### config.mk
export PLATFORM = ihp-sg13g2
export DESIGN_NAME = tdm_demux4
export DESIGN_NICKNAME = d
export VERILOG_FILES = /design/src/rtl/tdm_pkg.sv /design/src/rtl/demux1x4.sv /design/src/rtl/tdm_demux4.sv
export SDC_FILE = /design/constraint.sdc
export NUM_CORES = 1
export LEC_CHECK = 0
export ABC_AREA = 1
export BUFFER_PORTS_ARGS = -buffer_cell sg13g2_buf_4
export CAP_MARGIN = 10
export CORE_AREA = 20 20 83 86
export DETAILED_ROUTE_END_ITERATION = 10
export DIE_AREA = 0 0 103 106
export PLACE_DENSITY = 0.52
export REMOVE_ABC_BUFFERS = 1
export SETUP_SLACK_MARGIN = 0.1
export SLEW_MARGIN = 10
export SYNTH_ARGS = -nofsm -noshare
export SYNTH_HDL_FRONTEND = slang
export SYNTH_SLANG_ARGS = --single-unit
### constraint.sdc
create_clock -name clk -period 1 [get_ports clk]
set_clock_uncertainty 0.2 [all_clocks]
set_input_delay 0.05 -clock clk [delete_from_list [all_inputs] [get_ports clk]]
set_output_delay 0.05 -clock clk [all_outputs]
set_load 0.01 [all_outputs]
### src/rtl/tdm_pkg.sv
// tdm_pkg: shared types and constants for the 4-way TDM receive path.
//   SLOTS      - number of time slots per frame
//   slot_t     - slot index type (2 bits)
//   state_e    - receiver lock state {HUNT, RUN}
//   *_RST      - reset values used by the receiver registers
package tdm_pkg;

  localparam int unsigned SLOTS = 4;

  typedef logic [1:0] slot_t;

  typedef enum logic {
    HUNT = 1'b0,
    RUN  = 1'b1
  } state_e;

  localparam state_e STATE_RST = HUNT;
  localparam slot_t  SLOT_RST  = 2'd0;
  localparam logic   PULSE_RST = 1'b0;
  localparam logic   LANE_BIT_RST = 1'b0;

endpackage

### src/rtl/demux1x4.sv
// demux1x4: combinational 1-to-4 write-enable decoder, the structural inverse
// of the 4:1 serializing mux on the transmit side.
//   en  - input, accept condition; when low no enable is driven
//   sel - input, slot index to enable
//   we  - output, one-hot write enables (all zero when en is low)
module demux1x4
  import tdm_pkg::*;
(
  input  logic             en,
  input  slot_t            sel,
  output logic [SLOTS-1:0] we
);

  // NOTE: every always_comb output gets a default before any branch, so no
  // path leaves it unassigned and no latch is inferred.
  always_comb begin
    we = '0;
    if (en) we[sel] = 1'b1;
  end

endmodule

### src/rtl/tdm_demux4.sv
// tdm_demux4: receive end of a 4-way time-division link. Hunts for a slot-0
// sync marker, then reassembles the serialized beat stream into four
// registered lanes, publishing each complete frame with a one-cycle strobe.
//   clk         - input, rising-edge clock
//   rst         - input, synchronous active-high reset
//   din_valid   - input, beat present on din
//   sync_in     - input, marks the current beat as slot 0
//   din         - input [WIDTH], serialized beat
//   d0..d3      - output [WIDTH], registered lanes, updated on publish
//   frame_valid - output, one-cycle pulse when d0..d3 update
//   locked      - output, high while in RUN
//   slot        - output [2], slot the next accepted beat will occupy
//   sync_err    - output, one-cycle pulse after a misplaced sync
module tdm_demux4
  import tdm_pkg::*;
#(
  parameter int unsigned WIDTH = 1
) (
  input  logic             clk,
  input  logic             rst,
  input  logic             din_valid,
  input  logic             sync_in,
  input  logic [WIDTH-1:0] din,
  output logic [WIDTH-1:0] d0,
  output logic [WIDTH-1:0] d1,
  output logic [WIDTH-1:0] d2,
  output logic [WIDTH-1:0] d3,
  output logic             frame_valid,
  output logic             locked,
  output slot_t            slot,
  output logic             sync_err
);

  state_e           state, state_next;
  slot_t            slot_next;
  slot_t            wr_slot;
  logic             wr_en;
  logic             resync;
  logic [SLOTS-1:0] we;

  // Slot 3 is never stored: its beat goes straight into d3 on publish.
  logic [WIDTH-1:0] shadow [0:SLOTS-2];

  // In HUNT only a synced beat is written; in RUN every valid beat is.
  // A synced beat always lands in slot 0, which also covers resync.
  always_comb begin
    wr_en      = din_valid && (state == RUN || sync_in);
    wr_slot    = sync_in ? SLOT_RST : slot;
    resync     = din_valid && sync_in && (state == RUN) && (slot != SLOT_RST);
    slot_next  = slot;
    state_next = state;
    if (wr_en) slot_next = slot_t'(wr_slot + 2'd1);
    if (din_valid && sync_in) state_next = RUN;
  end

  demux1x4 u_demux (
    .en  (wr_en),
    .sel (wr_slot),
    .we  (we)
  );

  // NOTE: sequential state uses non-blocking assignments so every register
  // samples pre-edge values regardless of statement order.
  always_ff @(posedge clk) begin
    if (rst) begin
      state <= STATE_RST;
      slot  <= SLOT_RST;
    end else begin
      state <= state_next;
      slot  <= slot_next;
    end
  end

  // NOTE: the shadow array is only three words, so it is cleared on reset
  // like ordinary flops rather than left to power up unknown.
  always_ff @(posedge clk) begin
    if (rst) begin
      for (int i = 0; i < SLOTS - 1; i++) shadow[i] <= {WIDTH{LANE_BIT_RST}};
    end else begin
      for (int i = 0; i < SLOTS - 1; i++) begin
        if (we[i]) shadow[i] <= din;
      end
    end
  end

  // Publishing is keyed off the slot-3 write enable. A resync beat always
  // targets slot 0, so frame_valid and sync_err can never coincide.
  always_ff @(posedge clk) begin
    if (rst) begin
      d0          <= {WIDTH{LANE_BIT_RST}};
      d1          <= {WIDTH{LANE_BIT_RST}};
      d2          <= {WIDTH{LANE_BIT_RST}};
      d3          <= {WIDTH{LANE_BIT_RST}};
      frame_valid <= PULSE_RST;
      sync_err    <= PULSE_RST;
    end else begin
      frame_valid <= we[SLOTS-1];
      sync_err    <= resync;
      if (we[SLOTS-1]) begin
        d0 <= shadow[0];
        d1 <= shadow[1];
        d2 <= shadow[2];
        d3 <= din;
      end
    end
  end

  assign locked = (state == RUN);

endmodule

## Yosys cells after proc, flatten, opt, wreduce, memory -nomap -nowiden

Memory sizes are Yosys's and may differ from the RTL's. A register that Yosys moved wholly into a read port is not among the register bits.
Index checks and enable logic that the tools add are counted.

- Memory bits (writable): 3
- Memories: 1
- Register bits after elaboration: 6
- Output and inout port bits: 9

Memories:

| name | depth | bits a word | read ports | clocked after Yosys merged registers in | wr ports | RTL line | RTL |
|---|---|---|---|---|---|---|---|
| shadow | 3 | 1 | 3 | 3 | 3 | tdm_demux4.sv:42 | `logic [WIDTH-1:0] shadow [0:SLOTS-2];` |

- Mux-type cells: 18
- Order comparisons: 2
- Bitwise logic cells: 3
- Add/subtract/negate cells: 1
- Reduce and logical (&&, ||, !) cells: 7

Operators by type and width:

| operator | number |
|---|---|
| $mux 1 | 15 |
| $logic_and 1x1->1 | 5 |
| $mux 4 | 1 |
| $lt 2x3->1 const B | 1 |
| $or 1x1->1 | 3 |
| $add 2x1->2 const B | 1 |
| $demux 1 s2 | 1 |
| $ge 2x1->1 const B | 1 |
| $mux 2 | 1 |
| $reduce_bool 2->1 | 1 |
| $logic_or 1x1->1 | 1 |

## Depth between registers and ports, before layout

Gate-level depths: netlist (run 1).

- Word-level depth: 10
- Gate-level depth with buffers: 6
- Mapped depth without buffers: 6

## Hierarchy

A second synthesis (run 1) with hierarchy kept.

- Cells, all modules: 61
- Area, all modules: 1037.8 µm²

Modules (own cells, without submodules):

| module | area an instance (µm²) | sequential area each (µm²) | instances | cells an instance |
|---|---|---|---|---|
| tdm_demux4 | 958.0 | 587.9 | 1 | 53 |
| demux1x4 | 79.8 | 0.0 | 1 | 8 |

## Worst setup path before layout (run 1)

Ideal clock, no wire load.

- Path type: register to register
- Start: reg state (netlist: locked)
- End: reg d1 (read register of shadow)
- Slack: 0.075 ns
- Arrival time: 0.606 ns
- Cell stages (with the launch flop): 7
- Setup time: 0.120 ns
- Cells stage by stage: dfrbpq_1 -> nand2_1 -> nand2_2 -> buf_8 -> nand3_1 -> nand2_1 -> nor2_2

- Word-level cells in the longest chain between the ends: 3

RTL lines:

| element | RTL line | RTL |
|---|---|---|
| from (decl) | tdm_demux4.sv:34 | `state_e state, state_next;` |
| from (signal assigned) | tdm_demux4.sv:69 | `state <= state_next;` |
| $logic_or 1x1->1 | tdm_demux4.sv:47 | `wr_en = din_valid && (state == RUN \|\| sync_in);` |
| $logic_and 1x1->1 | tdm_demux4.sv:47 |  |
| $mux 4 | demux1x4.sv:18 | `if (en) we[sel] = 1'b1;` |
| to (decl) | tdm_demux4.sv:25 | `output logic [WIDTH-1:0] d1,` |

Every way passes these cells.
A chain may end at the register's enable or synchronous reset.

## Worst setup path after layout (run 1)

- Start: reg slot[0]
- End: reg d1 (read register of shadow)

- Word-level cells in the longest chain between the ends: 6

RTL lines:

| element | RTL line | RTL |
|---|---|---|
| from (decl) | tdm_demux4.sv:30 | `output slot_t slot,` |
| from (signal assigned) | tdm_demux4.sv:70 | `slot <= slot_next;` |
| $mux 2 (*) | tdm_demux4.sv:48 | `wr_slot = sync_in ? SLOT_RST : slot;` |
| $lt 2x3->1 (implied by the code) / $ge 2x1->1 (equally long branches) | demux1x4.sv:18 |  |
| $logic_and 1x1->1 (implied by the code) | demux1x4.sv:18 |  |
| $mux 1 (implied by the code) | demux1x4.sv:18 |  |
| $demux 1 s2 (*) | demux1x4.sv:18 |  |
| $mux 4 (*) | demux1x4.sv:18 |  |

Every way passes the cells marked *; elsewhere a longest branch is shown, timed or not.

==> results of run 1 <==
## worst max-delay path: cells and delay by family (launching register included)
kind	cells	cell delay [ns]
simple gates	4	0.29
flops	1	0.22
buf+inv	2	0.17
## cells in the final DEF (no fill, tap or decap)
| cell type | n |
|---|---|
| buf_4 | 13 |
| nor2b_2 | 2 |
| tiehi | 12 |
| nor2_1 | 3 |
| dfrbpq_1 | 9 |
| dfrbpq_2 | 3 |
| and3_1 | 1 |
| nand2_2 | 11 |
| buf_2 | 4 |
| nor2_2 | 3 |
| inv_1 | 7 |
| nand3_1 | 9 |
| inv_4 | 1 |
| dlygate4sd3_1 | 1 |
| o21ai_1 | 3 |
| nor3_2 | 2 |
| nor3_1 | 1 |
| buf_1 | 7 |
| buf_8 | 6 |
| nor2b_1 | 1 |
| inv_2 | 2 |
| nand2_1 | 10 |
| a21oi_1 | 6 |
## synthesized netlist by cell type
| master | instances | area (um2) |
|---|---|---|
| a21oi_1 | 6 | 54.43 |
| and3_1 | 1 | 12.70 |
| buf_4 | 1 | 14.52 |
| buf_8 | 1 | 23.59 |
| dfrbpq_1 | 12 | 587.9 |
| inv_1 | 9 | 48.99 |
| inv_2 | 1 | 7.258 |
| nand2_1 | 19 | 137.9 |
| nand2_2 | 2 | 21.77 |
| nand3_1 | 9 | 81.65 |
| nor2_1 | 3 | 21.77 |
| nor2_2 | 3 | 32.66 |
| nor2b_1 | 2 | 18.14 |
| nor2b_2 | 1 | 12.70 |
| nor3_1 | 3 | 27.22 |
| o21ai_1 | 3 | 27.22 |
| tiehi | 1 | 7.258 |
## flip-flops by register name (all words and copies together) (netlist names)
register	cells
shadow	3
d0	1
d3	1
slot	2
frame_valid	1
sync_err	1
d2	1
d1	1
locked	1
## timing repair
item                                    in CTS  in global routing
pin swaps                                    4                 10
endpoints found under the setup margin      10                 10
endpoints found under the hold margin       12                 10
cloned                                       0                  0
setup buffers                                1                  5
gates resized for setup                      9                 15
## power breakdown
part | internal [uW] | switching (uW)
Sequential | 662 | 5.24
Combinational | 63.7 | 58.0
Clock | 60.3 | 100
## cells by family (layout without fill, tap and decap cells)
family,after synthesis,count (layout)
flip-flops,12,12
AO/OA/AOI/OAI,9,9
AND/OR/NAND/NOR,43,43
buffers and inverters,12,41
other,1,12
## per-stage QoR
stage	setup slack (ns)	TNS (ns)	area, um2	hold slack, ns	utilization
floorplan	0.04727	0	1179	-0.09728	-
global placement	0.02833	0	1464	-0.006295	0.3880
detailed placement	0.006451	0	1464	-0.003012	0.3880
CTS	0.04900	0	1584	-0.2008	0.4197
global route	-0.04205	-0.08237	1677	-0.2054	0.4442
finish	0.01198	0	1677	-0.1928	0.4442
## layer usage
layer	global-route usage	wire [um]	vias up
Metal1	-	-	322
Metal4	0	10	0
Metal2	0.08644	1355	227
Metal3	0.03654	760	4
Metal5	0	0	-
## worst paths after layout
check,start,endpoint,slack [ns],cells past startpoint
min,rst,locked$_SDFFE_PP0P_,-0.19,2
max reg2reg,slot[0]$_SDFFE_PP0P_,d1$_SDFFE_PP0P_,0.01,6
max,slot[0]$_SDFFE_PP0P_,d1$_SDFFE_PP0P_,0.01,6
min reg2reg,d0$_SDFFE_PP0P_,d0$_SDFFE_PP0P_,0.10,2
## layout make-up
cell class	instances	area share
multi-input combinational	52	0.2976
sequential	12	0.3539
clock buffer	3	0.01623
inverter	10	0.03788
tie	12	0.05195
timing repair buffer	28	0.2424
==> impl_metrics.tcl, run 1 <==
set metrics [dict create \
    ctsHoldBuffers 1 \
    die_area_um2 10920 \
    status "finished with violations" \
    place_congestion 0.4596 \
    drcViolationCount 0 \
    synthToLayoutAreaGrowth_pct 47.37 \
    ioPinCount 14 \
    clk_latency_ns 0.17 \
    fin_crit_sh 0.9880 \
    fp-row-count 16 \
    multi_input_area_um2 499.0 \
    viasPerCell 4.726 \
    drtPass1Iterations 4 \
    wl_per_cell_um 18.16 \
    cts_root_buf "buf_2" \
    power-per-cell-area_nw_per_um2 566.5 \
    grt_antenna_before_repair 0 \
    path_class "reg -> reg" \
    syn_avg_cell_area_um2 14.77 \
    cts_tree "built" \
    clock_path_buffers 2 \
    min_path_type "in -> reg" \
    drv_fanout 0 \
    cts_buffers 3 \
    first_iter_violations 30 \
    coreArea_um2 3774 \
    hold_slack_ns -0.1928 \
    num-nets-final 124 \
    cp_data_required_time_ns 0.86 \
    vias 553 \
    cp_max_fo 6 \
    clkTransAtPathRegs_ns 0.07 \
    setup_viol 0 \
    h-tree-depth 1 \
    post-route-min-period_ns 0.9880 \
    grt_pass1_vias 584 \
    routed_wl_mm 2.125 \
    seqCellArea_um2 593.3 \
    p_leak_uw 0.1401 \
    grt_pass1_wl_mm 3.362 \
    peakVddDrop_uv 2070 \
    ys_ff_latch 12 \
    synthXorXnorAreaFrac 0 \
    ys_types 17 \
    ant_nets 0 \
    grt_max_degree 9 \
    violations "hold timing" \
    cp-start-kind "register" \
    maxSlewHeadroom 0.9464 \
    end_kind "register" \
    critPathArrivalTime_ns 0.85 \
    dp.cells 107 \
    antenna_cells 0 \
    synth_simple_gate_area_share 0.3222 \
    drive_gt1_frac 0.4017 \
    grt_setup_unrepaired "true" \
    maxCapViolations 0 \
    cp_cell_sequence "nand3_1 > inv_2 > buf_8 > nand3_1 > nand2_1 > nor2_2" \
    hpwl_mm 1.515 \
    worstMarginPinSlew_ns 0.1345 \
    cpPeakStageDelay_ns 0.22 \
    synthesis.area_um2 1138 \
    grt_overflow 0 \
    slew_violations 0 \
    synth-seq-area-share 0.5167 \
    io_buffer_count 13 \
    synth_comb_area_leader "simple AND/OR/NAND/NOR gates" \
    cts_sinks 12 \
    num-fill-cells 242 \
    syn_inst 77 \
    cpMostUsedCell "nand3_1" \
    die_y_um 106 \
    total_power_uw 949.7 \
    track_usage 0.02880 \
    stdcell_count 117 \
    initial_core_util 0.3014 \
    synth_compound_area_frac 0.07177 \
    slowest_stage "dfrbpq_2" \
    ys_warn_count 2 \
    fmax_mhz 1012 \
    hold_viol 11 \
    tapCellCount 0 \
    die_x_um 103 \
    synthMuxAreaShare 0 \
]
(Power assumes the default switching activity.)
==> run 2, diff against run 1 <==
--- a/config.mk
+++ b/config.mk
@@ -12,7 +12,6 @@
 export DETAILED_ROUTE_END_ITERATION = 10
 export DIE_AREA = 0 0 103 106
 export PLACE_DENSITY = 0.52
-export REMOVE_ABC_BUFFERS = 1
 export SETUP_SLACK_MARGIN = 0.1
 export SLEW_MARGIN = 10
 export SYNTH_ARGS = -nofsm -noshare
==> impl_metrics.tcl, run 2 (synthesis results as in run 1) <==
set metrics [dict create \
    status "finished with violations" \
    violations "hold timing" \
    ant_nets 0 \
    peakVddDrop_uv 2634 \
    h-tree-depth 1 \
    grt_overflow 0 \
    die_x_um 103 \
    grt_antenna_before_repair 0 \
    fmax_mhz 1025 \
    cp-start-kind "register" \
    placed_cell_area_um2 1446 \
    total_power_uw 952.1 \
    reg_top3 "shadow x3, slot x2" \
    critPathArrivalTime_ns 0.84 \
    layout_commonest_cell "nand2_1" \
    worstMarginPinSlew_ns 0.1427 \
    antenna_cells 0 \
    drtPass1Iterations 4 \
    io_buffer_count 13 \
    cts_buffers 3 \
    tapCellCount 0 \
    multi_input_area_um2 486.3 \
    hold_viol 8 \
    fp-row-count 16 \
    viasPerCell 4.742 \
    top_layer_used "Metal4" \
    end_kind "register" \
    slew_violations 0 \
    setup_tns_ns 0 \
    cpPeakStageDelay_ns 0.21 \
    grt_max_degree 9 \
    wl_metal2_mm 1.334 \
    rr_startpoint "locked$_SDFFE_PP0P_" \
    die_area_um2 10920 \
    cts_sinks 12 \
    seqCellArea_um2 593.3 \
    clk_latency_ns 0.17 \
    pwr-share-comb 0.115 \
    wl_metal3_um 775 \
    wl_metal4_um 17 \
    p_seq_frac 0.701 \
    vias 588 \
    clock_path_buffers 2 \
    post-route-min-period_ns 0.9757 \
    die_y_um 106 \
    drv_fanout 0 \
    track_usage 0.03111 \
    fin_crit_sh 0.9757 \
    wl_per_cell_um 17.15 \
    cpMostUsedCell "nand2_2" \
    power-per-cell-area_nw_per_um2 564.8 \
    slowest_stage "dfrbpq_2" \
    ioPinCount 14 \
    drcViolationCount 0 \
    hold_slack_ns -0.1947 \
    swShare 0.1719 \
    cp_cell_sequence "nand2_2 > nand2_2 > buf_2 > nand3_1 > nand2_1 > nor2_2" \
    maxCapViolations 0 \
    p_sw_uw 163.7 \
    path_class "reg -> reg" \
    min_from "rst" \
    final_area_um2 1686 \
    grt_setup_unrepaired "true" \
    cp_data_required_time_ns 0.86 \
    num-fill-cells 242 \
    hpwl_mm 1.518 \
    routed_wl_mm 2.127 \
    p_int_uw 788.2 \
    place_congestion 0.4531 \
    largest_reg_flops 3 \
    grt_pass1_wl_mm 3.614 \
    first_iter_violations 22 \
    cts_root_buf "buf_2" \
    coreArea_um2 3774 \
    min_path_type "in -> reg" \
    cts_tree "built" \
    num-nets-final 130 \
    synthToLayoutAreaGrowth_pct 48.17 \
    clkTransAtPathRegs_ns 0.07 \
    cp_max_fo 8 \
    p_clk_frac 0.184 \
    drive_gt1_frac 0.3629 \
    p_leak_uw 0.1382 \
    initial_core_util 0.3014 \
    setup_viol 0 \
    largest-register "shadow" \
    grt_pass1_vias 617 \
    crit_start "locked$_SDFFE_PP0P_" \
    maxSlewHeadroom 0.9431 \
    final_cell_mix "nand2_1, buf_4, tiehi" \
]
[run 2: cell types whose count changed in the layout (fill, tap and decap cells not counted), sizes merged]
| cell | change |
|---|---|
| buf | +7 |
[run 2: worst paths after layout]
| check | cells after the start | to | slack [ns] |
|---|---|---|---|
| max reg2reg | 6 | d3$_SDFFE_PP0P_ | 0.02 |
| min | 2 | locked$_SDFFE_PP0P_ | -0.19 |
| max | 6 | d3$_SDFFE_PP0P_ | 0.02 |
| min reg2reg | 2 | d0$_SDFFE_PP0P_ | 0.11 |
[run 2: cell type report]
| cell class | count | share of cell area |
|---|---|---|
| sequential | 12 | 0.3520 |
| inverter | 10 | 0.03445 |
| multi-input combinational | 52 | 0.2885 |
| timing repair buffer | 34 | 0.2530 |
| tie | 12 | 0.05167 |
| clock buffer | 4 | 0.02045 |
[run 2: power by group through the flow]
stage          Sequential, uW  Clock [uW]  Combinational, uW
2_1_floorplan             684           0               48.6
3_3_place_gp              684           0               81.2
4_1_cts                   666         187                102
3_5_place_dp              684           0               81.3
6_report                  668         175                110
5_1_grt                   665         207                122
[run 2: worst max-delay path: cells and delay by family (launching register included)]
| kind | cells | cell delay, ns |
|---|---|---|
| simple gates | 5 | 0.33 |
| flops | 1 | 0.21 |
| buf+inv | 1 | 0.12 |
[run 2: metal layers]
metal,up-vias,global-route usage
Metal5,-,0
Metal4,0,0
Metal3,4,0.04345
Metal2,251,0.08782
Metal1,333,-
[run 2: metrics by stage]
stage | setup slack (ns) | hold slack, ns | cells | utilization
after CTS | 0.04873 | -0.2050 | 122 | 0.4313
after floorplan | 0.1266 | -0.09732 | 88 | -
after global routing | -0.03258 | -0.2128 | 124 | 0.4466
final | 0.02426 | -0.1947 | 124 | 0.4466
after global placement | 0.01404 | -0.01050 | 106 | 0.3832
after detailed placement | -0.005671 | -0.008019 | 106 | 0.3832
[run 2: timing repair]
| action | CTS | global route |
|---|---|---|
| resized for setup | 9 | 8 |
| setup buffers | 12 | 1 |
| endpoints found under the hold margin | 8 | 7 |
| pin swaps | 11 | 5 |
| endpoints found under the setup margin | 10 | 13 |
==> run 3, diff against run 2 <==
--- a/config.mk
+++ b/config.mk
@@ -6,12 +6,12 @@
 export NUM_CORES = 1
 export LEC_CHECK = 0
 export ABC_AREA = 1
-export BUFFER_PORTS_ARGS = -buffer_cell sg13g2_buf_4
 export CAP_MARGIN = 10
-export CORE_AREA = 20 20 83 86
+export CORE_AREA = 18 18 81 84
 export DETAILED_ROUTE_END_ITERATION = 10
-export DIE_AREA = 0 0 103 106
-export PLACE_DENSITY = 0.52
+export DIE_AREA = 0 0 99 102
+export DONT_BUFFER_PORTS = 1
+export PLACE_DENSITY = 0.48
 export SETUP_SLACK_MARGIN = 0.1
 export SLEW_MARGIN = 10
 export SYNTH_ARGS = -nofsm -noshare
==> impl_metrics.tcl, run 3 (synthesis results as in run 1) <==
set metrics [dict create \
    routed_wl_mm 2.039 \
    fp-row-count 17 \
    total_power_uw 943.9 \
    cts_root_buf "buf_2" \
    largest_reg_flops 3 \
    cts_tree "built" \
    ant_nets 0 \
    synthToLayoutAreaGrowth_pct 31.58 \
    num-fill-cells 259 \
    grt_overflow 0 \
    ioPinCount 14 \
    fmax_mhz 964.7 \
    cp_max_fo 5 \
    grt_max_degree 9 \
    hold_viol 4 \
    critPathArrivalTime_ns 0.90 \
    post-route-min-period_ns 1.037 \
    die_x_um 99 \
    largest-register "shadow" \
    maxSlewHeadroom 0.9490 \
    cts_buffers 3 \
    worstMarginPinSlew_ns 0.1279 \
    tapCellCount 0 \
    die_y_um 102 \
    reg_top3 "shadow x3, slot x2" \
    final_cell_mix "nand2_1, buf_1, tiehi" \
    fin_ws_ns -0.03663 \
    violations "hold timing, setup timing" \
    status "finished with violations" \
    cp-start-kind "input pin" \
    cp_data_required_time_ns 0.87 \
    dp.cells 94 \
    slew_violations 0 \
    peakVddDrop_uv 3414 \
    place_congestion 0.4355 \
    grt_pass1_vias 531 \
    clkTransAtPathRegs_ns 0.08 \
    hpwl_mm 1.430 \
    viasPerCell 5.098 \
    maxCapViolations 0 \
    stdcell_count 112 \
    end_kind "register" \
    hold_slack_ns -0.1618 \
    io_buffer_count 0 \
    coreArea_um2 4010 \
    power-per-cell-area_nw_per_um2 630.6 \
    track_usage 0.03004 \
    drive_gt1_frac 0.2321 \
    utilization 0.3733 \
    drv_fanout 0 \
    vias 571 \
    p_leak_uw 0.1636 \
    antenna_cells 0 \
    cts_sinks 12 \
    die_area_um2 10100 \
    path_class "in -> reg" \
    fin_crit_sh 1.037 \
    drcViolationCount 0 \
    first_iter_violations 70 \
    grt_antenna_before_repair 0 \
    min_path_type "in -> reg" \
    grt_setup_unrepaired "true" \
    drtPass1Iterations 4 \
    initial_core_util 0.2837 \
    num-nets-final 118 \
    clk_latency_ns 0.17 \
    clock_path_buffers 2 \
    grt_pass1_wl_mm 3.218 \
    h-tree-depth 1 \
    setup_viol 7 \
    wl_per_cell_um 18.21 \
]
run 3: changes by cell type in the layout (fill, tap and decap cells not counted), moves of 2 or more:
cell           delta
buf_1             +2
buf_2             -3
buf_4            -13
buf_8             -2
dlygate4sd3_1     +4
run 3: repair_timing:
| action | 4_1_cts | 5_1_grt |
|---|---|---|
| hold buffers | 4 | 1 |
| pin swaps | 7 | 4 |
| hold endpoints to repair | 12 | 6 |
| setup buffers | 6 | 3 |
| endpoints found under the setup margin | 10 | 12 |
| gates resized for setup | 2 | 10 |
run 3: layout make-up:
| type | count | area [um2] | area share |
|---|---|---|---|
| inverter | 10 | 56.25 | 0.03758 |
| multi-input combinational | 52 | 482.6 | 0.3224 |
| tie | 12 | 87.09 | 0.05818 |
| timing repair buffer | 22 | 243.1 | 0.1624 |
| sequential | 12 | 593.3 | 0.3964 |
| clock buffer | 4 | 34.47 | 0.02303 |
run 3: where the power goes:
group	internal, uW	switching (uW)
combinational	47.2	50.9
sequential	661	6.42
clock	71.5	107
total	780	164
run 3: final timing paths:
check | startpoint | end | slack [ns] | cells after the start
max | sync_in | d1$_SDFFE_PP0P_ | -0.04 | 8
min | sync_in | slot[0]$_SDFFE_PP0P_ | -0.16 | 2
max reg2reg | locked$_SDFFE_PP0P_ | slot[1]$_SDFFE_PP0P_ | 0.03 | 7
min reg2reg | shadow[0][0]$_DFFE_PP_ | shadow[0][0]$_DFFE_PP_ | 0.11 | 2
run 3: critical path: stages:
cell and delay [ns]:
inv_1 0.03, dlygate4sd3_1 0.38, nand3_1 0.12, inv_2 0.06
buf_2 0.08, nand3_1 0.09, nand2_1 0.06, nor2_2 0.03
run 3: through the flow:
step / setup TNS [ns] / instance area (um2) / setup slack [ns]
5_1_grt: -0.4475 / 1497 / -0.08009
2_1_floorplan: 0 / 1227 / 0.1266
4_1_cts: 0 / 1415 / 0.04625
6_report: -0.1010 / 1497 / -0.03663
3_3_place_gp: 0 / 1250 / 0.05011
3_5_place_dp: 0 / 1250 / 0.04640
run 3: routing by layer:
layer	routed length, um	track usage	part of all wire	vias up
Metal1	-	-	-	310
Metal3	723	0.03865	0.35	14
Metal4	61	0	0.030	0
Metal2	1253	0.08651	0.61	247
Metal5	0	0	0	-
